--- config.mk ---
export PLATFORM = ihp-sg13g2
export DESIGN_NAME = iq_integrate_dump
export DESIGN_NICKNAME = d
export VERILOG_FILES = /design/src/rtl/dsp_pkg.sv /design/src/rtl/iq_accumulator.sv /design/src/rtl/iq_integrate_dump.sv
export SDC_FILE = /design/constraint.sdc
export NUM_CORES = 1
export LEC_CHECK = 0
export ABC_AREA = 1
export BUFFER_PORTS_ARGS = -buffer_cell sg13g2_buf_2
export CAP_MARGIN = 20
export CELL_PAD_IN_SITES_DETAIL_PLACEMENT = 1
export CELL_PAD_IN_SITES_GLOBAL_PLACEMENT = 2
export CORE_MARGIN = 30
export CORE_UTILIZATION = 37
export DETAILED_ROUTE_END_ITERATION = 6
export GPL_TIMING_DRIVEN = 0
export PLACE_DENSITY_LB_ADDON = 0.1
export SYNTH_ARGS = -nofsm -noshare
export SYNTH_HDL_FRONTEND = slang
export SYNTH_SLANG_ARGS = --single-unit
--- constraint.sdc ---
create_clock -name clk -period 2.5 [get_ports clk]
set_input_delay 0.5 -clock clk [delete_from_list [all_inputs] [get_ports clk]]
set_output_delay 0.5 -clock clk [all_outputs]
set_load 0.03 [all_outputs]
--- src/rtl/dsp_pkg.sv ---
// Shared DSP types and helpers for the I/Q receive chain.
// Provides accumulator width sizing and the signed I/Q pair bundle.
package dsp_pkg;

  // Width needed to sum decim samples of dw bits with no overflow.
  function automatic int acc_width(input int dw, input int decim);
    return dw + $clog2(decim);
  endfunction

  localparam int IQ_DW    = 32;
  localparam int IQ_DECIM = 256;
  localparam int IQ_W     = acc_width(IQ_DW, IQ_DECIM);

  // Decimated I/Q pair handed to the magnitude/phase stage.
  typedef struct packed {
    logic signed [IQ_W-1:0] i;
    logic signed [IQ_W-1:0] q;
  } iq_pair_t;

endpackage

--- src/rtl/iq_accumulator.sv ---
// One signed integrate-and-dump channel driven by a shared strobe.
// Ports: clk, reset_n (sync, active-low), clear, accept, dump,
// sample (DW signed in), sum (ACC_W signed dump result).
module iq_accumulator #(
  parameter int DW    = 32,
  parameter int ACC_W = 40
) (
  input  logic             clk,
  input  logic             reset_n,
  input  logic             clear,
  input  logic             accept,
  input  logic             dump,
  input  logic [DW-1:0]    sample,
  output logic [ACC_W-1:0] sum
);

  logic signed [ACC_W-1:0] acc;
  logic signed [ACC_W-1:0] ext;
  logic signed [ACC_W-1:0] nxt;

  assign ext = {{(ACC_W-DW){sample[DW-1]}}, sample};
  assign nxt = acc + ext;

  // sum keeps its value across clear; only validity is dropped.
  always_ff @(posedge clk) begin
    if (!reset_n) begin
      acc <= '0;
      sum <= '0;
    end else if (clear) begin
      acc <= '0;
    end else if (accept) begin
      if (dump) begin
        sum <= nxt;
        acc <= '0;
      end else begin
        acc <= nxt;
      end
    end
  end

endmodule

--- src/rtl/iq_integrate_dump.sv ---
// Boxcar integrate-and-dump decimator for mixer I/Q products.
// Ports: clk, reset_n, clear, in_valid/in_i/in_q, out_valid,
// out_ready, out_i/out_q (ACC_W signed sums), overrun (sticky).
module iq_integrate_dump
  import dsp_pkg::*;
#(
  parameter int DW    = 32,
  parameter int DECIM = 256,
  parameter int ACC_W = acc_width(DW, DECIM)
) (
  input  logic             clk,
  input  logic             reset_n,
  input  logic             clear,
  input  logic             in_valid,
  input  logic [DW-1:0]    in_i,
  input  logic [DW-1:0]    in_q,
  output logic             out_valid,
  input  logic             out_ready,
  output logic [ACC_W-1:0] out_i,
  output logic [ACC_W-1:0] out_q,
  output logic             overrun
);

  localparam int CW = $clog2(DECIM);

  logic [CW-1:0] cnt;
  logic          last;
  logic          accept;
  logic          dump;

  assign last   = (cnt == CW'(DECIM - 1));
  assign accept = in_valid & ~clear;
  assign dump   = accept & last;

  // One counter for both channels keeps I and Q dumps aligned.
  always_ff @(posedge clk) begin
    if (!reset_n) begin
      cnt <= '0;
    end else if (clear) begin
      cnt <= '0;
    end else if (accept) begin
      cnt <= last ? '0 : cnt + 1'b1;
    end
  end

  // A dump re-asserts valid even when the old dump is consumed.
  always_ff @(posedge clk) begin
    if (!reset_n) begin
      out_valid <= 1'b0;
    end else if (clear) begin
      out_valid <= 1'b0;
    end else if (dump) begin
      out_valid <= 1'b1;
    end else if (out_ready) begin
      out_valid <= 1'b0;
    end
  end

  // Overrun flags a dump landing on an unconsumed output.
  always_ff @(posedge clk) begin
    if (!reset_n) begin
      overrun <= 1'b0;
    end else if (clear) begin
      overrun <= 1'b0;
    end else if (dump && out_valid && !out_ready) begin
      overrun <= 1'b1;
    end
  end

  iq_accumulator #(
    .DW    (DW),
    .ACC_W (ACC_W)
  ) u_acc_i (
    .clk     (clk),
    .reset_n (reset_n),
    .clear   (clear),
    .accept  (accept),
    .dump    (dump),
    .sample  (in_i),
    .sum     (out_i)
  );

  iq_accumulator #(
    .DW    (DW),
    .ACC_W (ACC_W)
  ) u_acc_q (
    .clk     (clk),
    .reset_n (reset_n),
    .clear   (clear),
    .accept  (accept),
    .dump    (dump),
    .sample  (in_q),
    .sum     (out_q)
  );

endmodule
# After elaboration in Yosys (flattened, before gate mapping)
# Cells that the tools add are included.
# word_totals
reg_bits,170
latchBits,0
ram_bits,0
mem_bits_ro,0
input_bits,69
output_inout_bits,82
word_cells,26
n_memories,0
# op_classes
addsub,3
mul,0
div_mod_pow,0
n_lt_le_gt_ge,0
n_eq_ne,1
shifts,0
mux,5
bitwise,4
n_reduce_logical,6
# ops
operator,n
adder 40 x 32 -> 40 bit,2
two-way mux 40 bit,2
adder 8 x 1 -> 8 bit (second input constant),1
== test 8 bit (second input constant),1
two-way mux 8 bit,1
AND reduction 3 bit,1
bitwise AND 1 bit,2
logical AND 1 bit,2
two-way mux 1 bit,2
inverter 1 bit,2
nonzero test 2 bit,1
OR reduction 2 bit,1
zero test 1 bit,1

# Depth between registers and ports, before layout
# Gate-level depths: netlist (run 1).
# depth
word_depth,5
ltp_mapped,31
ltp_nobuf,31

# Modules after synthesis
# From an unflattened synthesis (run 1), not the netlist that was laid out.
# hier_totals
cells_unflattened,1510
hier_area_um2,19669.9
# modules_own_cells
module,instances,cells_each,area_per_inst_um2,seq_area_each_um2
iq_accumulator,2,728,9413.1,3919.1
iq_integrate_dump,1,54,843.7,489.9

# Worst setup path before layout (run 1)
# Ideal clock, no wire load.
# synth_timing
path_kind,input -> register
startpoint,input port in_i[0]
endpoint,register u_acc_i.acc[38]
t_arrival_ps,2164
slack_ps,211
cell_stages,28
path_buffers,0
path_cell_list,nand2_2 > o21ai_1 > nand2_2 > nand2_2 > nand3_1 > nand2_2 > nand2_2 > nand2_2 > nand2_2 > nand2_2 > nand3_1 > nand2_2 > nand2_2 > nand2_2 > nand2_2 > nand3_1 > nand3_1 > nand2_2 > nand3_1 > nand2_2 > nand2_2 > nand2_2 > nand2_2 > nand2_2 > nand3_1 > nand3_1 > nand3_1 > a21oi_2
# synth_between
elab_chain_len,2
# synth_rtl
element,line,text
"start, declared",iq_integrate_dump.sv:15,"input logic [DW-1:0] in_i,"
adder 40 x 32 -> 40 bit,iq_accumulator.sv:22,assign nxt = acc + ext;
two-way mux 40 bit,iq_accumulator.sv:32,if (dump) begin
"end signal, assigned",iq_accumulator.sv:36,acc <= nxt;
"end, declared",iq_accumulator.sv:17,logic signed [ACC_W-1:0] acc;
# No other way between the ends.
# A chain may end at the register's enable or synchronous reset.

# Final worst setup path (run 1)
# layout_timing
startpoint,register u_acc_i.acc[0]
endpoint,register u_acc_i.acc[32]
# layout_between
elab_chain_len,2
# layout_rtl
element,line
adder 40 x 32 -> 40 bit,iq_accumulator.sv:22
two-way mux 40 bit,iq_accumulator.sv:32
# No other way between the ends.

==> flow_metrics.py, run 1 <==
metrics = {
    "outcome": {
        "status": "finished with violations",
        "violations": "fanout limit",
    },
    "final_layout": {
        "fillers": 3845,
        "diodes": 0,
        "stdcell_count": 1902,
        "drive_gt1_share_pct": 14.9,
        "fin_util_pct": 46.3,
        "area_delta_synth_final_pct": 24.2,
        "mostFrequentLayoutCells": "nand2_1, a21oi_1, inv_1, tiehi, dfrbpq_1",
        "final_common_cell": "nand2_1",
        "fin_nets": 1963,
        "final_cell_area_mm2": 0.0240,
    },
    "sta": {
        "fin_skew_ns": 0.0172,
        "hold_ws_ns": 0.292,
        "drv_fanout": 1,
        "hold_viol_final": 0,
        "finalCriticalPeriod_ns": 2.34,
        "relSlewSlack_pct": 87.0,
        "fmax_mhz": 428,
        "timing.final.crit_share_pct": 93.5,
        "rsz0062_at_grt": "true",
        "setup_viol": 0,
        "drv_slew": 0,
        "tightest_slew_ns": 0.326,
    },
    "clock_network": {
        "cts_made_buffers": 49,
        "cts_tree": "done",
        "clock-root-buffer": "buf_8",
        "clkLatencyLatePin_ns": 0.38,
        "path_clk_slew_ns": 0.03,
        "clockBufferDepth": 3,
        "clock-sinks": 170,
        "h-tree-depth": 5,
    },
    "worst_hold_path": {
        "hold_class": "reg -> reg",
        "hold_path_depth": 2,
    },
    "global_route": {
        "grt-ovfl-total": 0,
        "grt_pass1_vias": 11100,
        "grt_pass1_wl_um": 76800,
        "grt_max_degree": 17,
        "grt_usage_pct": 7.93,
        "antenna_found_initial": 0,
    },
    "die": {
        "die_area_mm2": 0.0831,
        "fp-row-count": 60,
        "die_h_um": 288,
        "core_area_mm2": 0.0517,
        "die_x_um": 288,
        "initial_core_util_pct": 37.3,
        "taps": 0,
        "io_pins": 151,
    },
    "logic_synthesis": {
        "ys_seq_area_share_pct": 43.2,
        "syn_area_mm2": 0.0193,
        "synthDistinctLibCells": 29,
        "synth_top_area_share_pct": 43.2,
        "yosysWarnings": 1,
        "yosys-top-cells-area": "dfrbpq_1, nand2_1, a21oi_1, o21ai_1, nor2_1",
        "ys_seq_elements": 170,
        "synthFlopType": "dfrbpq_1",
        "yosysTopAreaCell": "dfrbpq_1",
        "syn_area_per_cell_um2": 13.2,
        "syn_inst": 1458,
    },
    "setup_path": {
        "crit_arrival_ns": 2.59,
        "rr_worst_depth": 27,
        "cp-end-kind": "flop",
        "cp-start-kind": "flop",
        "crit_type": "reg -> reg",
        "cp_max_fo": 5,
        "required_ns": 2.75,
    },
    "placement": {
        "place.port_buffers": 147,
        "dp.cells": 1829,
        "hpwlAfterDp_um": 41800,
        "gp_congestion": 0.508,
        "placed_area_mm2": 0.0223,
    },
    "pwr": {
        "p_per_area_mw_per_mm2": 299,
        "vdd_ir_drop_max_mv": 16.7,
        "cellLeakagePower_nw": 1660,
    },
    "job": {
        "drv_cap": 0,
    },
    "drt": {
        "wl_per_cell_um": 26.7,
        "drt_pass1_iterations": 4,
        "ant_nets": 0,
        "via_count": 10200,
        "drcViolationCount": 0,
        "drt_iter0_drc": 332,
        "wl_um": 50900,
        "via_per_inst": 5.36,
    },
}
## per-layer routing
layer   up-vias  GRT usage (%)  routed length [um]
Metal2     4621           19.8               28100
Metal4        0              0                 760
Metal3       80           12.6               22000
Metal1     5491              -                   -
Metal5        -              0                   0
## registers in the layout, summed over array words and instances (netlist names)
register     flops
u_acc_i.acc     40
cnt              8
out_valid        1
overrun          1
u_acc_q.sum     40
u_acc_q.acc     40
u_acc_i.sum     40
## what timing repair did
item                       4_1_cts  5_1_grt
gates resized for setup          2       15
setup endpoints to repair       39       76
pin swaps                        0        8
setup buffers                    0       14
hold buffers                     0        0
## worst max-delay path: stages, from the launching register on
cell and delay [ns]:
dfrbpq_2 0.20, nand2_2 0.07, o21ai_1 0.13, nand2_2 0.08, nand2_2 0.04, nand3_1 0.11
nand2_2 0.07, nand2_2 0.05, nand2_2 0.05, nand2_2 0.05, nand2_2 0.04, nand3_1 0.09
nand2_2 0.06, nand2_2 0.05, nand2_2 0.04, nand2_2 0.06, nand3_1 0.06, nand3_1 0.13
nand2_2 0.06, nand3_1 0.09, nand2_2 0.07, nand2_2 0.05, nand2_2 0.08, nand3_1 0.10
nand2_2 0.07, xnor2_1 0.13, nand2_1 0.12, a21oi_1 0.08
## logic make-up (layout without fill, tap and decap cells)
kind of cell              count (synthesis)  count (layout)  share of synthesized area (%)
and+or+nand+nor                         639             639                           27.0
AOI/OAI and AO/OA                       338             338                           16.2
buffers and inverters                   220             495                           6.82
DFF                                     170             170                           43.2
xor gates and xnor gates                 90              90                           6.77
other                                     1             170                         0.0376
## report_power, final
group | switching, mW | internal (mW)
sequential | 0.0166 | 3.72
clock | 0.980 | 1.91
combinational | 0.341 | 0.188
total | 1.34 | 5.82
## through the flow
stage	total power [mW]	worst slack [ns]	TNS, ns
2_1_floorplan	4.12	0.211	0
3_3_place_gp	4.27	-0.228	-6.60
3_5_place_dp	4.30	-0.510	-34.07
4_1_cts	7.21	0.0100	0
5_1_grt	7.41	-0.0128	-0.0190
6_report	7.16	0.162	0
## Yosys cell counts, types with 24 or more instances
library cell,n
nand2_1,275
a21oi_1,211
dfrbpq_1,170
inv_1,160
nor2_1,133
o21ai_1,111
nand2_2,59
buf_1,57
xnor2_1,55
nand2b_1,53
nand3_1,43
xor2_1,35
nor2b_1,24
## layout make-up
type / instances / area, um2 / area share [%]
clock buffers: 49 / 1500 / 6.28
clock inverters: 10 / 54.4 / 0.227
plain buffers: 59 / 437 / 1.82
multi-input cells: 1067 / 9670 / 40.4
tie cells: 170 / 1230 / 5.15
flip-flops and latches: 170 / 8330 / 34.8
inverters: 161 / 878 / 3.66
repair buffers: 216 / 1850 / 7.71
## worst paths after layout
| check | slack [ns] | endpoint | start |
|---|---|---|---|
| worst max-delay path | 0.16 | u_acc_i.acc[32] | u_acc_i.acc[0] |
| worst min-delay path | 0.29 | u_acc_q.sum[3] | u_acc_q.sum[3] |
| worst max register to register | 0.16 | u_acc_i.acc[32] | u_acc_i.acc[0] |
| worst min register to register | 0.29 | u_acc_q.sum[3] | u_acc_q.sum[3] |
No activity file was read; power rests on OpenSTA's default activity.
==> inputs of run 2 (changes only) <==
Settings changed: CORE_UTILIZATION 37 to 33.
Clock period 2.5 ns to 2.01 ns, I/O delays scaled along.
==> run 2 against run 1 <==
The flow finishes with violations (fanout limit, setup timing). Sequential share of layout area down 2.6 points. First-iteration DRC count increased by 11%. Via count is 6.5% higher. Power is 26% higher. Routed wire length is 12% higher. Register-to-register slack lost 0.52 ns. Largest power group unchanged. Highest routed layer unchanged.
==> flow_metrics.py, run 2 (synthesis results as in run 1) <==
metrics = {
    "die": {
        "die_h_um": 302,
        "taps": 0,
        "die_area_mm2": 0.0911,
        "fp-row-count": 63,
        "io_pins": 151,
        "initial_core_util_pct": 33.6,
        "core_area_mm2": 0.0575,
        "die_x_um": 302,
    },
    "drt": {
        "drt_iter0_drc": 370,
        "wl_per_cell_um": 27.7,
        "ant_nets": 0,
        "via_count": 10900,
        "via_per_inst": 5.27,
        "wl_um": 57000,
        "drcViolationCount": 0,
        "drt_pass1_iterations": 4,
    },
    "outcome": {
        "violations": "fanout limit, setup timing",
        "status": "finished with violations",
    },
    "sta": {
        "rsz0062_at_grt": "true",
        "finalCriticalPeriod_ns": 2.37,
        "timing.final.crit_share_pct": 118,
        "drv_fanout": 1,
        "relSlewSlack_pct": 84.4,
        "tightest_slew_ns": 0.392,
        "drv_slew": 0,
        "setup_viol": 88,
        "hold_viol_final": 0,
        "fin_skew_ns": 0.0109,
        "fmax_mhz": 423,
        "fin_ws_ns": -0.356,
        "hold_ws_ns": 0.243,
    },
    "global_route": {
        "grt_use_metal3_pct": 13.2,
        "metal2_usage_pct": 20.9,
        "top_usage_layer": "Metal2",
        "antenna_found_initial": 0,
        "grtUsagemetal4_pct": 0.114,
        "grt_usage_pct": 8.34,
        "grt_pass1_wl_um": 85900,
        "grt-ovfl-total": 0,
        "grt_max_degree": 17,
        "grt_pass1_vias": 12100,
    },
    "setup_path": {
        "cpMaxStageDelayCell": "dfrbpq_2",
        "cp-start-kind": "flop",
        "reg2reg_from": "u_acc_i.acc[1]",
        "rr_worst_depth": 31,
        "crit_type": "reg -> reg",
        "r2r_end": "u_acc_i.acc[34]",
        "cp-end-kind": "flop",
        "crit_top_cell": "nand2_2",
        "crit_arrival_ns": 2.62,
        "max_stage_delay_ns": 0.20,
        "required_ns": 2.26,
        "reg2reg_slack_ns": -0.36,
        "cp_max_fo": 4,
    },
    "final_layout": {
        "final_common_cell": "nand2_1",
        "final_cell_area_mm2": 0.0259,
        "fin_util_pct": 45.0,
        "area_delta_synth_final_pct": 34.2,
        "diodes": 0,
        "multi_input_area_mm2": 0.0101,
        "stdcell_count": 2061,
        "fin_nets": 2122,
        "fillers": 4275,
        "drive_gt1_share_pct": 21.7,
        "mostFrequentLayoutCells": "nand2_1, buf_1, buf_2, tiehi, dfrbpq_1",
        "seq_area_mm2": 0.00834,
    },
    "clock_network": {
        "clock-root-buffer": "buf_8",
        "clkLatencyLatePin_ns": 0.39,
        "cts_made_buffers": 49,
        "cts_tree": "done",
        "clockBufferDepth": 3,
        "clock-sinks": 170,
        "h-tree-depth": 5,
        "path_clk_slew_ns": 0.03,
    },
    "pwr": {
        "p_per_area_mw_per_mm2": 349,
        "vdd_ir_drop_max_mv": 12.0,
        "cellLeakagePower_nw": 1910,
    },
    "worst_hold_path": {
        "min_from": "in_valid",
        "whs_endpoint": "cnt[0]",
        "hold_path_depth": 3,
        "hold_class": "in -> reg",
    },
    "placement": {
        "hpwlAfterDp_um": 43900,
        "placed_area_mm2": 0.0223,
        "gp_congestion": 0.517,
        "place.port_buffers": 147,
        "dp.cells": 1829,
    },
    "job": {
        "drv_cap": 0,
    },
}
==> run 2: stage by stage <==
step | total power, mW | worst slack, ns | setup TNS (ns)
after global routing | 9.32 | -0.592 | -39.58
after CTS | 9.03 | -0.278 | -15.82
after detailed placement | 5.36 | -1.15 | -111.59
after global placement | 5.33 | -0.712 | -74.88
final | 9.03 | -0.356 | -19.86
after floorplan | 5.13 | -0.166 | -3.91
==> run 2: metal layers <==
metal,routed length (um),share of wire [%]
Metal2,31500,55
Metal3,24900,44
Metal4,599,1.1
Metal5,0,0
==> run 2: how the worst max path moves through the flow <==
stage | from | end | slack [ns] | cells past startpoint
2_1_floorplan | in_i[0] | u_acc_i.acc[39] | -0.17 | 31
3_3_place_gp | clear | u_acc_i.sum[9] | -0.71 | 14
3_5_place_dp | clear | u_acc_i.sum[35] | -1.15 | 17
4_1_cts | u_acc_q.acc[0] | u_acc_q.acc[37] | -0.28 | 29
5_1_grt | u_acc_i.acc[0] | u_acc_i.acc[34] | -0.59 | 31
6_report | u_acc_i.acc[1] | u_acc_i.acc[34] | -0.36 | 31
==> run 2: what timing repair did <==
action,CTS,global route
hold endpoints to repair,0,0
hold buffers,0,0
endpoints found under the setup margin,153,162
pin swaps,49,55
gates resized for setup,86,99
setup buffers,219,83
==> run 2: power breakdown <==
part           switching (mW)  total (mW)  internal, mW
Sequential             0.0208        4.65          4.63
Combinational           0.482       0.774         0.292
Clock                    1.22        3.60          2.38
Total                    1.72        9.03          7.30
==> run 2: cell type report <==
class	count	area share, %
Buffer	58	1.75
Multi-Input combinational cell	1067	39.0
Clock inverter	10	0.210
Sequential cell	170	32.2
Inverter	161	3.45
Clock buffer	49	5.81
Timing Repair Buffer	376	12.8
Tie cell	170	4.76
==> run 2: worst max-delay path: cells and delay by family, from the launching register on <==
family,cells,cell delay (ns)
buffers and inverters,3,0.26
flip-flops,1,0.20
AO/OA/AOI/OAI,2,0.20
AND/OR/NAND/NOR,26,1.54
==> inputs of run 3 (changes only) <==
Settings changed: RECOVER_POWER from default to 100.
==> run 3 against run 2 <==
The run still ends with fanout limit, setup timing unresolved. Final cell count stayed put. Die area stayed put. Sequential share of layout area is 0.22 points higher. Combinational power hardly changed. Count of clock-buffer cells in the layout stayed put. Highest routed layer unchanged.
==> flow_metrics.py, run 3 (synthesis results as in run 1) <==
metrics = {
    "outcome": {
        "status": "finished with violations",
        "violations": "fanout limit, setup timing",
    },
    "sta": {
        "hold_viol_final": 0,
        "drv_slew": 0,
        "setup_viol": 96,
        "tightest_slew_ns": 0.397,
        "fmax_mhz": 422,
        "relSlewSlack_pct": 84.2,
        "rsz0062_at_grt": "true",
        "fin_ws_ns": -0.361,
        "fin_skew_ns": 0.0108,
        "hold_ws_ns": 0.248,
        "finalCriticalPeriod_ns": 2.37,
        "timing.final.crit_share_pct": 118,
        "drv_fanout": 1,
    },
    "setup_path": {
        "cp-start-kind": "flop",
        "reg2reg_slack_ns": -0.36,
        "crit_top_cell": "nand2_2",
        "cp_max_fo": 4,
        "required_ns": 2.26,
        "cp-end-kind": "flop",
        "crit_type": "reg -> reg",
        "cpMaxStageDelayCell": "dfrbpq_2",
        "crit_arrival_ns": 2.62,
        "max_stage_delay_ns": 0.20,
        "rr_worst_depth": 31,
    },
    "final_layout": {
        "fillers": 4304,
        "stdcell_count": 2061,
        "drive_gt1_share_pct": 17.6,
        "final_cell_area_mm2": 0.0257,
        "fin_util_pct": 44.7,
        "fin_nets": 2122,
        "final_common_cell": "buf_1",
        "area_delta_synth_final_pct": 33.3,
        "mostFrequentLayoutCells": "buf_1, nand2_1, tiehi, dfrbpq_1",
        "diodes": 0,
    },
    "drt": {
        "via_per_inst": 5.26,
        "via_count": 10800,
        "wl_um": 57000,
        "wl_per_cell_um": 27.6,
        "drt_iter0_drc": 372,
        "drcViolationCount": 0,
        "drt_pass1_iterations": 4,
        "ant_nets": 0,
    },
    "global_route": {
        "grt_pass1_wl_um": 85900,
        "antenna_found_initial": 0,
        "grt_pass1_vias": 12100,
        "grt_usage_pct": 8.34,
        "grt-ovfl-total": 0,
        "grt_max_degree": 17,
    },
    "worst_hold_path": {
        "hold_path_depth": 3,
        "hold_class": "in -> reg",
    },
    "clock_network": {
        "h-tree-depth": 5,
        "path_clk_slew_ns": 0.03,
        "clock-root-buffer": "buf_8",
        "clkLatencyLatePin_ns": 0.38,
        "cts_made_buffers": 49,
        "cts_hold_buf": 0,
        "clockBufferDepth": 3,
        "clock-sinks": 170,
        "cts_tree": "done",
    },
    "placement": {
        "place.port_buffers": 147,
        "hpwlAfterDp_um": 43900,
        "gp_congestion": 0.517,
        "placed_area_mm2": 0.0223,
        "pre_cts_ws_ns": -1.15,
        "dp.cells": 1829,
    },
    "pwr": {
        "vdd_ir_drop_max_mv": 12.0,
        "p_per_area_mw_per_mm2": 351,
        "cellLeakagePower_nw": 1910,
    },
    "die": {
        "io_pins": 151,
        "core_area_mm2": 0.0575,
        "die_area_mm2": 0.0911,
        "initial_core_util_pct": 33.6,
        "fp-row-count": 63,
        "taps": 0,
        "die_x_um": 302,
        "die_h_um": 302,
    },
    "job": {
        "drv_cap": 0,
    },
}
-- run 3: cell count changes in the layout (fill, tap and decap cells not counted) --
cell	change
buf_1	+83
buf_2	-82
buf_8	-1
inv_1	+1
inv_2	-1
nor3_1	+1
nor3_2	-1
-- run 3: timing repair --
item | 4_1_cts | 5_1_grt
setup endpoints to repair | 153 | 162
setup buffers | 219 | 83
gates resized for setup | 86 | 99
cloned | 0 | 0
pin swaps | 49 | 55
-- run 3: cell type report --
type / count / area, um2 / area share, %
timing repair buffer: 376 / 3150 / 12.3
sequential: 170 / 8340 / 32.4
buffer: 58 / 446 / 1.74
clock inverter: 10 / 54.4 / 0.212
tie: 170 / 1230 / 4.80
inverter: 161 / 891 / 3.46
multi-input combinational: 1067 / 10100 / 39.3
clock buffer: 49 / 1500 / 5.85
-- run 3: per-stage QoR --
stage	setup TNS, ns	total power [mW]
after floorplan	-3.91	5.13
after global placement	-74.88	5.33
after detailed placement	-111.59	5.36
after CTS	-15.82	9.03
after global routing	-47.17	9.32
final	-20.08	9.02
-- run 3: metal layers --
metal,global-route usage (%),wire (um),share of wire [%],up-vias
Metal2,20.9,31600,56,4955
Metal5,0,0,0,-
Metal4,0.114,494,0.87,0
Metal1,-,-,-,5801
Metal3,13.2,24800,44,93
-- run 3: path summary, 6_finish.rpt --
check / from / end
worst min register to register: u_acc_q.sum[2] / u_acc_q.sum[2]
worst max register to register: u_acc_i.acc[1] / u_acc_i.acc[34]
worst min-delay path: in_valid / cnt[0]
worst max-delay path: u_acc_i.acc[1] / u_acc_i.acc[34]
-- run 3: report_power, final --
part	total, mW	internal (mW)	switching (mW)
registers	4.65	4.63	0.0208
logic	0.774	0.292	0.481
clock network	3.60	2.38	1.22
-- run 3: worst max-delay path, delay by kind of cell, from the launching register on --
kind	cells	cell delay, ns
flops	1	0.20
compound gates	2	0.20
simple gates	26	1.55
buf+inv	3	0.26
